`src/rtl/img_scale_pkg.sv`:
```
// Shared types for the image-scaling datapath.
// Divider state encoding and a width helper.
package img_scale_pkg;

  typedef enum logic [2:0] {
    S_IDLE,
    S_LOAD,
    S_DIV,
    S_FIX,
    S_DONE
  } div_state_t;

  function automatic int clog2(input int v);
    int r;
    r = 0;
    while ((64'd1 << r) < 64'(v)) r++;
    return r;
  endfunction

endpackage

```
`src/rtl/fxp_ratio_divider_if.sv`:
```
// Operand/result handshake bundle for the ratio divider.
// slave is the divider side, master the requester side.
interface fxp_ratio_divider_if #(
  parameter int WIDTH = 16,
  parameter int TAG_W = 4
);

  logic             in_valid;
  logic             in_ready;
  logic [WIDTH-1:0] in_a;
  logic [WIDTH-1:0] in_b;
  logic [TAG_W-1:0] in_tag;

  logic             out_valid;
  logic             out_ready;
  logic [WIDTH-1:0] out_q;
  logic [WIDTH-1:0] out_r;
  logic [TAG_W-1:0] out_tag;
  logic             out_dbz;
  logic             out_ovf;

  modport slave (
    input  in_valid,
    input  in_a,
    input  in_b,
    input  in_tag,
    input  out_ready,
    output in_ready,
    output out_valid,
    output out_q,
    output out_r,
    output out_tag,
    output out_dbz,
    output out_ovf
  );

  modport master (
    output in_valid,
    output in_a,
    output in_b,
    output in_tag,
    output out_ready,
    input  in_ready,
    input  out_valid,
    input  out_q,
    input  out_r,
    input  out_tag,
    input  out_dbz,
    input  out_ovf
  );

endinterface

```
`src/rtl/fxp_div_step.sv`:
```
// One restoring-division iteration: shift in a
// dividend bit, compare against the divisor, subtract.
module fxp_div_step #(
  parameter int WIDTH = 16
) (
  input  logic [WIDTH:0]   rem_cur,
  input  logic             dvd_bit,
  input  logic [WIDTH-1:0] dvsr,
  output logic [WIDTH:0]   rem_nxt,
  output logic             q_bit
);

  logic [WIDTH:0] shifted;
  logic [WIDTH:0] diff;

  // A set top bit means the shifted value exceeds
  // any WIDTH-bit divisor, so the subtract is taken.
  always_comb begin
    shifted = {rem_cur[WIDTH-1:0], dvd_bit};
    diff    = shifted - {1'b0, dvsr};
    q_bit   = rem_cur[WIDTH]
            | (shifted >= {1'b0, dvsr});
    rem_nxt = q_bit ? diff : shifted;
  end

endmodule

```
`src/rtl/fxp_ratio_divider.sv`:
```
// Multi-cycle fixed-point ratio divider:
// Q = (A << FRAC_BITS) / B with remainder and flags.
module fxp_ratio_divider
  import img_scale_pkg::*;
#(
  parameter int WIDTH     = 16,
  parameter int FRAC_BITS = 8,
  parameter int SIGNED    = 0,
  parameter int TAG_W     = 4
) (
  input logic              clk,
  input logic              reset,
  fxp_ratio_divider_if.slave bus
);

  localparam int N  = WIDTH + FRAC_BITS;
  localparam int CW = clog2(N + 1);

  localparam logic [N:0] U_LIM =
    (N+1)'({1'b1, {WIDTH{1'b0}}});
  localparam logic [N-1:0] POS_LIM =
    N'({(WIDTH-1){1'b1}});
  localparam logic [N-1:0] NEG_LIM =
    POS_LIM + N'(1);
  localparam logic [WIDTH-1:0] SMAX =
    {1'b0, {(WIDTH-1){1'b1}}};
  localparam logic [WIDTH-1:0] SMIN =
    {1'b1, {(WIDTH-1){1'b0}}};

  div_state_t state;
  div_state_t state_nxt;

  logic [WIDTH-1:0] a_q;
  logic [WIDTH-1:0] b_q;
  logic [TAG_W-1:0] tag_q;
  logic [WIDTH-1:0] mag_b;
  logic [N-1:0]     dvd;
  logic [WIDTH:0]   rem;
  logic [CW-1:0]    cnt;
  logic             neg_q;
  logic             neg_a;
  logic             dbz_q;

  logic [WIDTH-1:0] q_o;
  logic [WIDTH-1:0] r_o;
  logic [TAG_W-1:0] tag_o;
  logic             dbz_o;
  logic             ovf_o;

  logic             a_neg_c;
  logic             b_neg_c;
  logic [WIDTH-1:0] mag_a_c;
  logic [WIDTH-1:0] mag_b_c;
  logic [N-1:0]     dvd_load;
  logic [WIDTH:0]   rem_step;
  logic             q_bit;

  logic [WIDTH-1:0] q_mag;
  logic [WIDTH-1:0] sat;
  logic             ovf_fix;
  logic [WIDTH-1:0] q_fix;
  logic [WIDTH-1:0] r_fix;

  fxp_div_step #(
    .WIDTH (WIDTH)
  ) u_step (
    .rem_cur (rem),
    .dvd_bit (dvd[N-1]),
    .dvsr    (mag_b),
    .rem_nxt (rem_step),
    .q_bit   (q_bit)
  );

  always_comb begin
    a_neg_c  = (SIGNED != 0) && a_q[WIDTH-1];
    b_neg_c  = (SIGNED != 0) && b_q[WIDTH-1];
    mag_a_c  = a_neg_c ? -a_q : a_q;
    mag_b_c  = b_neg_c ? -b_q : b_q;
    dvd_load = '0;
    dvd_load[N-1 -: WIDTH] = mag_a_c;
  end

  // dvd doubles as the quotient register: dividend
  // bits leave at the top as quotient bits enter below.
  always_comb begin
    q_mag   = dvd[WIDTH-1:0];
    sat     = '1;
    ovf_fix = 1'b0;
    if (SIGNED != 0) begin
      sat     = neg_q ? SMIN : SMAX;
      ovf_fix = neg_q ? (dvd > NEG_LIM)
                      : (dvd > POS_LIM);
    end else begin
      ovf_fix = {1'b0, dvd} >= U_LIM;
    end
    q_fix = ovf_fix ? sat
          : (neg_q ? -q_mag : q_mag);
    r_fix = neg_a ? -rem[WIDTH-1:0]
                  : rem[WIDTH-1:0];
    if (dbz_q) begin
      ovf_fix = 1'b0;
      q_fix   = (SIGNED == 0) ? '1
              : (neg_a ? SMIN : SMAX);
      r_fix   = a_q;
    end
  end

  always_comb begin
    state_nxt = state;
    unique case (state)
      S_IDLE:
        if (bus.in_valid) state_nxt = S_LOAD;
      S_LOAD:
        state_nxt = (b_q == '0) ? S_FIX : S_DIV;
      S_DIV:
        if (cnt == CW'(1)) state_nxt = S_FIX;
      S_FIX:
        state_nxt = S_DONE;
      S_DONE:
        if (bus.out_ready) state_nxt = S_IDLE;
      default:
        state_nxt = S_IDLE;
    endcase
  end

  always_ff @(posedge clk) begin
    if (!reset) state <= S_IDLE;
    else        state <= state_nxt;
  end

  always_ff @(posedge clk) begin
    if (!reset) begin
      a_q   <= '0;
      b_q   <= '0;
      tag_q <= '0;
      mag_b <= '0;
      dvd   <= '0;
      rem   <= '0;
      cnt   <= '0;
      neg_q <= 1'b0;
      neg_a <= 1'b0;
      dbz_q <= 1'b0;
      q_o   <= '0;
      r_o   <= '0;
      tag_o <= '0;
      dbz_o <= 1'b0;
      ovf_o <= 1'b0;
    end else begin
      unique case (state)
        S_IDLE: begin
          if (bus.in_valid) begin
            a_q   <= bus.in_a;
            b_q   <= bus.in_b;
            tag_q <= bus.in_tag;
          end
        end
        S_LOAD: begin
          dvd   <= dvd_load;
          rem   <= '0;
          cnt   <= CW'(N);
          mag_b <= mag_b_c;
          neg_q <= a_neg_c ^ b_neg_c;
          neg_a <= a_neg_c;
          dbz_q <= (b_q == '0);
        end
        S_DIV: begin
          dvd <= {dvd[N-2:0], q_bit};
          rem <= rem_step;
          cnt <= cnt - CW'(1);
        end
        S_FIX: begin
          q_o   <= q_fix;
          r_o   <= r_fix;
          tag_o <= tag_q;
          dbz_o <= dbz_q;
          ovf_o <= ovf_fix;
        end
        default: ;
      endcase
    end
  end

  assign bus.in_ready  = (state == S_IDLE);
  assign bus.out_valid = (state == S_DONE);
  assign bus.out_q     = q_o;
  assign bus.out_r     = r_o;
  assign bus.out_tag   = tag_o;
  assign bus.out_dbz   = dbz_o;
  assign bus.out_ovf   = ovf_o;

endmodule

```
`src/flat_wrapper.sv`:
```
// flat-port wrapper written by rule: the top's interface ports become plain ports
module fxp_ratio_divider_flat import img_scale_pkg::*;
#(
  parameter int WIDTH     = 16,
  parameter int FRAC_BITS = 8,
  parameter int SIGNED    = 0,
  parameter int TAG_W     = 4
)
  (clk, reset, bus_in_valid, bus_in_a, bus_in_b, bus_in_tag, bus_out_ready, bus_in_ready, bus_out_valid, bus_out_q, bus_out_r, bus_out_tag, bus_out_dbz, bus_out_ovf);
  fxp_ratio_divider_if #(.WIDTH(WIDTH), .TAG_W(TAG_W)) bus_i ();
  input logic clk;
  input logic reset;
  input wire logic [$bits(bus_i.in_valid)-1:0] bus_in_valid;
  input wire logic [$bits(bus_i.in_a)-1:0] bus_in_a;
  input wire logic [$bits(bus_i.in_b)-1:0] bus_in_b;
  input wire logic [$bits(bus_i.in_tag)-1:0] bus_in_tag;
  input wire logic [$bits(bus_i.out_ready)-1:0] bus_out_ready;
  output wire logic [$bits(bus_i.in_ready)-1:0] bus_in_ready;
  output wire logic [$bits(bus_i.out_valid)-1:0] bus_out_valid;
  output wire logic [$bits(bus_i.out_q)-1:0] bus_out_q;
  output wire logic [$bits(bus_i.out_r)-1:0] bus_out_r;
  output wire logic [$bits(bus_i.out_tag)-1:0] bus_out_tag;
  output wire logic [$bits(bus_i.out_dbz)-1:0] bus_out_dbz;
  output wire logic [$bits(bus_i.out_ovf)-1:0] bus_out_ovf;
  assign bus_i.in_valid = bus_in_valid;
  assign bus_i.in_a = bus_in_a;
  assign bus_i.in_b = bus_in_b;
  assign bus_i.in_tag = bus_in_tag;
  assign bus_i.out_ready = bus_out_ready;
  assign bus_in_ready = bus_i.in_ready;
  assign bus_out_valid = bus_i.out_valid;
  assign bus_out_q = bus_i.out_q;
  assign bus_out_r = bus_i.out_r;
  assign bus_out_tag = bus_i.out_tag;
  assign bus_out_dbz = bus_i.out_dbz;
  assign bus_out_ovf = bus_i.out_ovf;
  fxp_ratio_divider #(.WIDTH(WIDTH), .FRAC_BITS(FRAC_BITS), .SIGNED(SIGNED), .TAG_W(TAG_W)) u_core (.clk(clk), .reset(reset), .bus(bus_i));
endmodule
```
`config.mk`:
```
export PLATFORM = asap7
export DESIGN_NAME = fxp_ratio_divider_flat
export DESIGN_NICKNAME = d
export VERILOG_FILES = /design/src/rtl/img_scale_pkg.sv /design/src/rtl/fxp_ratio_divider_if.sv /design/src/rtl/fxp_div_step.sv /design/src/rtl/fxp_ratio_divider.sv /design/src/flat_wrapper.sv
export SDC_FILE = /design/constraint.sdc
export NUM_CORES = 1
export LEC_CHECK = 0
export ABC_AREA = 1
export BUFFER_PORTS_ARGS = -buffer_cell BUFx3_ASAP7_75t_R
export CORE_ASPECT_RATIO = 1.1
export CORE_UTILIZATION = 50
export CORNER = BC
export DETAILED_ROUTE_END_ITERATION = 8
export HOLD_SLACK_MARGIN = 6.0
export MAX_ROUTING_LAYER = M5
export PLACE_DENSITY = 0.71
export SLEW_MARGIN = 20
export SYNTH_ARGS = -nofsm -noshare
export SYNTH_HDL_FRONTEND = slang
export SYNTH_SLANG_ARGS = --single-unit
```
`constraint.sdc`:
```
# times in ps, capacitances in fF
create_clock -name clk -period 335 [get_ports clk]
set_input_delay 33.5 -clock clk [delete_from_list [all_inputs] [get_ports clk]]
set_output_delay 33.5 -clock clk [all_outputs]
set_load 1 [all_outputs]
```
[After elaboration in Yosys (flattened, before gate mapping)]
Index checks and enable logic that the tools add are counted.
Storage, ports and cells
  logic and storage cells: 45
  output and inout bits: 40
  register bits: 140
  bits of input ports: 40
Operators by class
  muxes and demuxes: 13
  reduce and logical (&&, ||, !) cells: 5
  add/subtract/negate cells: 2
  bitwise operators: 1
  order comparisons: 2
  eq/ne operators: 8
Operators by type and width (count)
  16-bit two-way mux: 3
  24-bit one-hot mux with 2 select lines: 1
  17-bit one-hot mux with 2 select lines: 1
  24-bit by 17-bit >= comparator with 1-bit output, second input constant: 1
  17-bit by 16-bit >= comparator with 1-bit output: 1
  17-bit two-way mux: 1
  17-bit by 16-bit subtractor with 17-bit output: 1
  16-bit zero test: 1
  3-bit one-hot mux with 5 select lines: 1
  5-bit one-hot mux with 2 select lines: 1
  3-bit two-way mux: 3
  3-bit by 2-bit equality test with 1-bit output, second input constant: 2
  5-bit by 1-bit equality test with 1-bit output, second input constant: 1
  5-bit by 1-bit subtractor with 5-bit output, second input constant: 1
  2-bit != test, second input constant: 2
  3-bit by 1-bit equality test with 1-bit output, second input constant: 1
  3-bit equality test, second input constant: 1
  3-bit zero test: 1
  3-bit AND reduction: 1
  1-bit two-way mux: 2
  2-bit by 1-bit != test with 1-bit output, second input constant: 1
  2-bit AND reduction: 1
  2-bit nonzero test: 1
  1-bit OR: 1

[Depth between registers and ports, before layout]
  depth in word-level cells: 4
  gate-level depth with buffers: 13
  mapped depth without buffers: 12

[Modules after synthesis]
A second synthesis with hierarchy kept.
Second synthesis, totals
  cell total of the unflattened synthesis: 885
  area total of the unflattened synthesis: 113.549 µm²
Modules (own cells, without submodules)
  fxp_ratio_divider: cells an instance 692, area an instance 92.612 µm², instances 1, seq. area each 40.824 µm²
  fxp_div_step: cells an instance 193, area an instance 20.937 µm², instances 1, seq. area each 0.000 µm²

[Worst setup path after synthesis]
Ideal clock, no wire load.
  path type: register to register
  start point: reg u_core.dvd[23]
  end point: reg u_core.dvd[0]
  cell stages (with the launch flop): 13
  slack: 81.4 ps
  clock period less this slack: 253.6 ps
  data arrival time: 238.6 ps
  path buffers: 1
  data required time: 320.0 ps
  setup time: 15.0 ps
  cells stage by stage: DFFHQNx1 -> INVx1 -> NOR2x1 -> FAx1 -> INVx1 -> NOR2x1 -> OAI21x1 -> OAI21x1 -> AOI21x1 -> NAND3x2 -> BUFx12f -> AO21x1 -> AND2x2
Between the ends
  cells in the longest elaborated chain, start to end: 3
RTL lines
  start, declared: line fxp_ratio_divider.sv:37  | logic [N-1:0] dvd;
  start signal, assigned: line fxp_ratio_divider.sv:158  | dvd <= dvd_load;
  start signal, assigned: line fxp_ratio_divider.sv:167  | dvd <= {dvd[N-2:0], q_bit};
  17-bit by 16-bit >= comparator with 1-bit output: line fxp_div_step.sv:22  | | (shifted >= {1'b0, dvsr});
  1-bit OR: line fxp_div_step.sv:22
  24-bit one-hot mux with 2 select lines: line fxp_ratio_divider.sv:149  | unique case (state)
Every way passes these cells.
A chain may end at the register's enable or synchronous reset.

[Worst setup path after layout]
  start point: reg u_core.dvd[23]
  end point: reg u_core.rem[15]
Between the ends
  cells in the longest elaborated chain, start to end: 4
  elaborated cells on any way between the ends: 5
  those cells by class: add/sub: 1; order compare: 1; mux: 2; bitwise: 1
RTL lines
  17-bit by 16-bit >= comparator with 1-bit output: line fxp_div_step.sv:22
  1-bit OR: line fxp_div_step.sv:22
  17-bit two-way mux *: line fxp_div_step.sv:23  | rem_nxt = q_bit ? diff : shifted;
  17-bit one-hot mux with 2 select lines *: line fxp_ratio_divider.sv:149
  end signal, assigned: line fxp_ratio_divider.sv:168  | rem <= rem_step;
  end, declared: line fxp_ratio_divider.sv:38  | logic [WIDTH:0] rem;
Every way passes the cells marked *; elsewhere a longest branch is shown, timed or not.

==> out/metrics.yaml <==
grt_pass1_vias: 7261
synth.largest_area_cell: "DFFHQNx1"
cts-root-buf: "BUFx4"
core_um2: 219
die_w_um: 16.3
hp-class: "in -> reg"
max-slew-margin-rel_pct: 53.7
fin_nets: 1063
start_kind: "flop"
finalMaxSlewViolations: 0
maxCapViolations: 0
place_congestion: 0.624
finalSetupTns_ps: 0
layout-drive-gt1-share_pct: 34.3
cp-end-kind: "flop"
hp-start: "bus_in_tag[2]"
n_antenna_cell: 0
r2r_cells: 11
clock_latency_ps: 63
hpwl_um: 1600
hold_viol: 0
crit_chain: "INVx1 > NOR2x1 > FAx1 > NAND2x1 > AOI21x1 > AOI21x1 > OAI21x1 > NOR3x2 > AOI21x1 > OAI21x1 > AOI21x1"
r2r-start: "u_core.dvd[23]"
worst_clock_skew_ps: 4.78
clk_pin_slew_ps: 14
ctsHtreeMaxLevel: 4
worst_slew_pin_slew_ps: 148
cts_made_buffers: 17
r2r_setup_slack_ps: 58
start_util_pct: 51.2
synth_top_cells_by_area: "DFFHQNx1, AOI21x1, NAND2x1"
critical_path.most_common_cell: "AOI21x1"
finalWirelength_um: 2200
instances_no_fill: 1149
m2_length_um: 934
path_class: "reg -> reg"
async_flop_share_pct: 0
p_sw_share_pct: 39.6
num_vias: 7852
status: "finished clean"
crit_arrival_ps: 323
synth_ff_type: "DFFHQNx1"
wl_m3_um: 1070
finalCritPeriodShare_pct: 82.6
cts_tree: "done"
hold_path_depth: 4
avgSynthCellArea_um2: 0.126
overflow: 0
max_freq_mhz: 3620
postRouteAntennaNets: 0
clock_path_buffers: 2
crit_family: "compound AO/OA/AOI/OAI gates"
p_leak_nw: 84.8
worstSetupPathDepth: 11
yosysSeqAreaShare_pct: 36.4
dpl.cell_count: 1041
grt_pass1_wl_um: 3560
cts_sinks: 140
wl_m4_um: 146
power_density_nw_per_um2: 23400
synth_cell_types: 39
cts_setup_buffers: 0
clkPwrFrac_pct: 25.6
peakVddDrop_uv: 7980
netlist_area_um2: 112
first_pass_iters: 4
synth-seq-cells: 140
area_growth_pct: 17.4
rows: 57
synth_nets: 931
die_h_um: 17.7
required_ps: 382
grt_max_degree: 85
layout_min_cycle_time_ps: 277
grt_setup_unrepaired: "no"
critPathMaxFanout: 19
p_int_mw: 1.86
io_buffers: 79
ys_warn_count: 1
worstReg2RegEnd: "u_core.rem[15]"
viasPerCell: 6.83
ios: 80
dieArea_um2: 289
detail_route.wl_per_cell_um: 1.92
worstSetupStartpoint: "u_core.dvd[23]"
grt_usage_pct: 12.3
synth_cells: 890
drc: 0
p_sw_mw: 1.22
netlist.area_leader.share_pct: 36.4
finish.utilization_pct: 60.1
power.total_mw: 3.08
path_buf_inv: 1
power.share.sequential_pct: 29.2
setup_violations: 0
crit_slowest_cell: "DFFHQNx1"
p_comb_share_pct: 45.2
holdPathEnd: "u_core.tag_q[2]"
dr.first_iter.drc_count: 136
cpPeakStageDelay_ps: 43
-- power groups by stage --
stage / logic, mW / registers [mW] / clock network [mW]
2_1_floorplan: 1.32 / 0.891 / 0
3_3_place_gp: 1.37 / 0.918 / 0
3_5_place_dp: 1.37 / 0.919 / 0
4_1_cts: 1.40 / 0.899 / 0.790
5_1_grt: 1.46 / 0.905 / 0.813
6_report: 1.39 / 0.899 / 0.788
-- through the flow --
step | area, µm² | hold WS [ps] | setup slack (ps)
after global routing | 132 | 9.09 | 49.9
final | 132 | 12.3 | 58.4
after floorplan | 112 | 35.1 | 81.4
after global placement | 119 | 36.0 | 67.4
after CTS | 132 | 6.62 | 63.1
after detailed placement | 119 | 36.2 | 62.6
-- worst max-delay path by stage --
stage / endpoint
2_1_floorplan: u_core.dvd[0]
3_3_place_gp: u_core.rem[3]
3_5_place_dp: u_core.rem[4]
4_1_cts: u_core.rem[14]
5_1_grt: u_core.rem[13]
6_report: u_core.rem[15]
-- layer usage --
metal,track usage [%],part of all wire (%)
M7,-,0
M6,-,0
M3,18.5,49
M4,2.31,6.6
M5,2.19,2.2
M2,23.0,42
-- registers in the layout, summed over array words and instances, names as in the netlist, 3 cells and up --
name / count
u_core.a_q: 16
u_core.b_q: 16
u_core.bus.out_q: 16
u_core.bus.out_r: 16
u_core.bus.out_tag: 4
u_core.cnt: 5
u_core.dvd: 24
u_core.mag_b: 16
u_core.rem: 17
u_core.state: 3
u_core.tag_q: 4
-- synthesized netlist by cell type (2+ instances only) --
cell type	n
AOI21x1	73
INVx2	9
OAI22x1	2
AO32x1	16
DFFHQNx1	140
BUFx6f	2
AO22x1	18
XOR2x2	21
AND4x1	4
XOR2x1	2
AO21x1	46
NAND2x2	3
AO221x1	7
AND3x1	27
XNOR2x2	9
OA211x2	39
AOI22x1	2
INVx1	126
AND2x2	51
AND5x1	2
BUFx4f	5
NOR2x1	62
NOR2x2	2
OAI21x1	38
NAND2x1	94
INVx3	2
NOR3x1	5
OA21x2	12
AOI211x1	16
BUFx2	46
-- placed cells by master (no fill, tap or decap), types with 3 or more instances in the layout --
master | synthesis | routed
OA21x2 | 12 | 12
INVx3 | 2 | 3
NAND2x2 | 3 | 4
AND2x2 | 51 | 51
XNOR2x2 | 9 | 9
BUFx10 | 0 | 16
AOI211x1 | 16 | 16
AO32x1 | 16 | 16
BUFx3 | 1 | 92
OA211x2 | 39 | 39
NOR2x1 | 62 | 62
AO21x1 | 46 | 46
AO221x1 | 7 | 7
BUFx24 | 0 | 4
CKINVDCx6p67 | 0 | 3
INVx1 | 126 | 125
AND3x1 | 27 | 27
AOI21x1 | 73 | 73
XOR2x2 | 21 | 21
BUFx2 | 46 | 77
NOR3x1 | 5 | 5
NAND2x1 | 94 | 93
OAI21x1 | 38 | 38
DFFHQNx1 | 140 | 140
AO22x1 | 18 | 18
AND4x1 | 4 | 4
INVx2 | 9 | 10
-- repair_timing --
item | in CTS | in global routing
hold buffers | 75 | 1
hold endpoints to repair | 43 | 1
resized for setup | 0 | 0
-- worst register-to-register path: cells and delay by family, from the launching register on --
family,cells,stage delay (ps)
compound gates,6,97
simple gates,3,67
flops,1,43
fa+ha+maj,1,33
buf+inv,1,22
-- logic make-up after synthesis --
kind of cell,after synthesis,share of synthesized area [%]
AOI/OAI and AO/OA,269,27.9
and+or+nand+nor,255,21.0
buffers and inverters,193,9.87
DFF,140,36.4
xor gates and xnor gates,32,4.60
adders and majority gates,1,0.182
-- final cells by class --
type / count / area (µm²)
fill: 1132 / 87.6
multi-input combinational: 557 / 60.4
sequential: 140 / 40.8
timing repair buffer: 169 / 13.7
inverter: 137 / 6.20
clock buffer: 24 / 5.54
tap: 114 / 3.32
clock inverter: 8 / 1.76
Power figures use the tool's default switching activity.
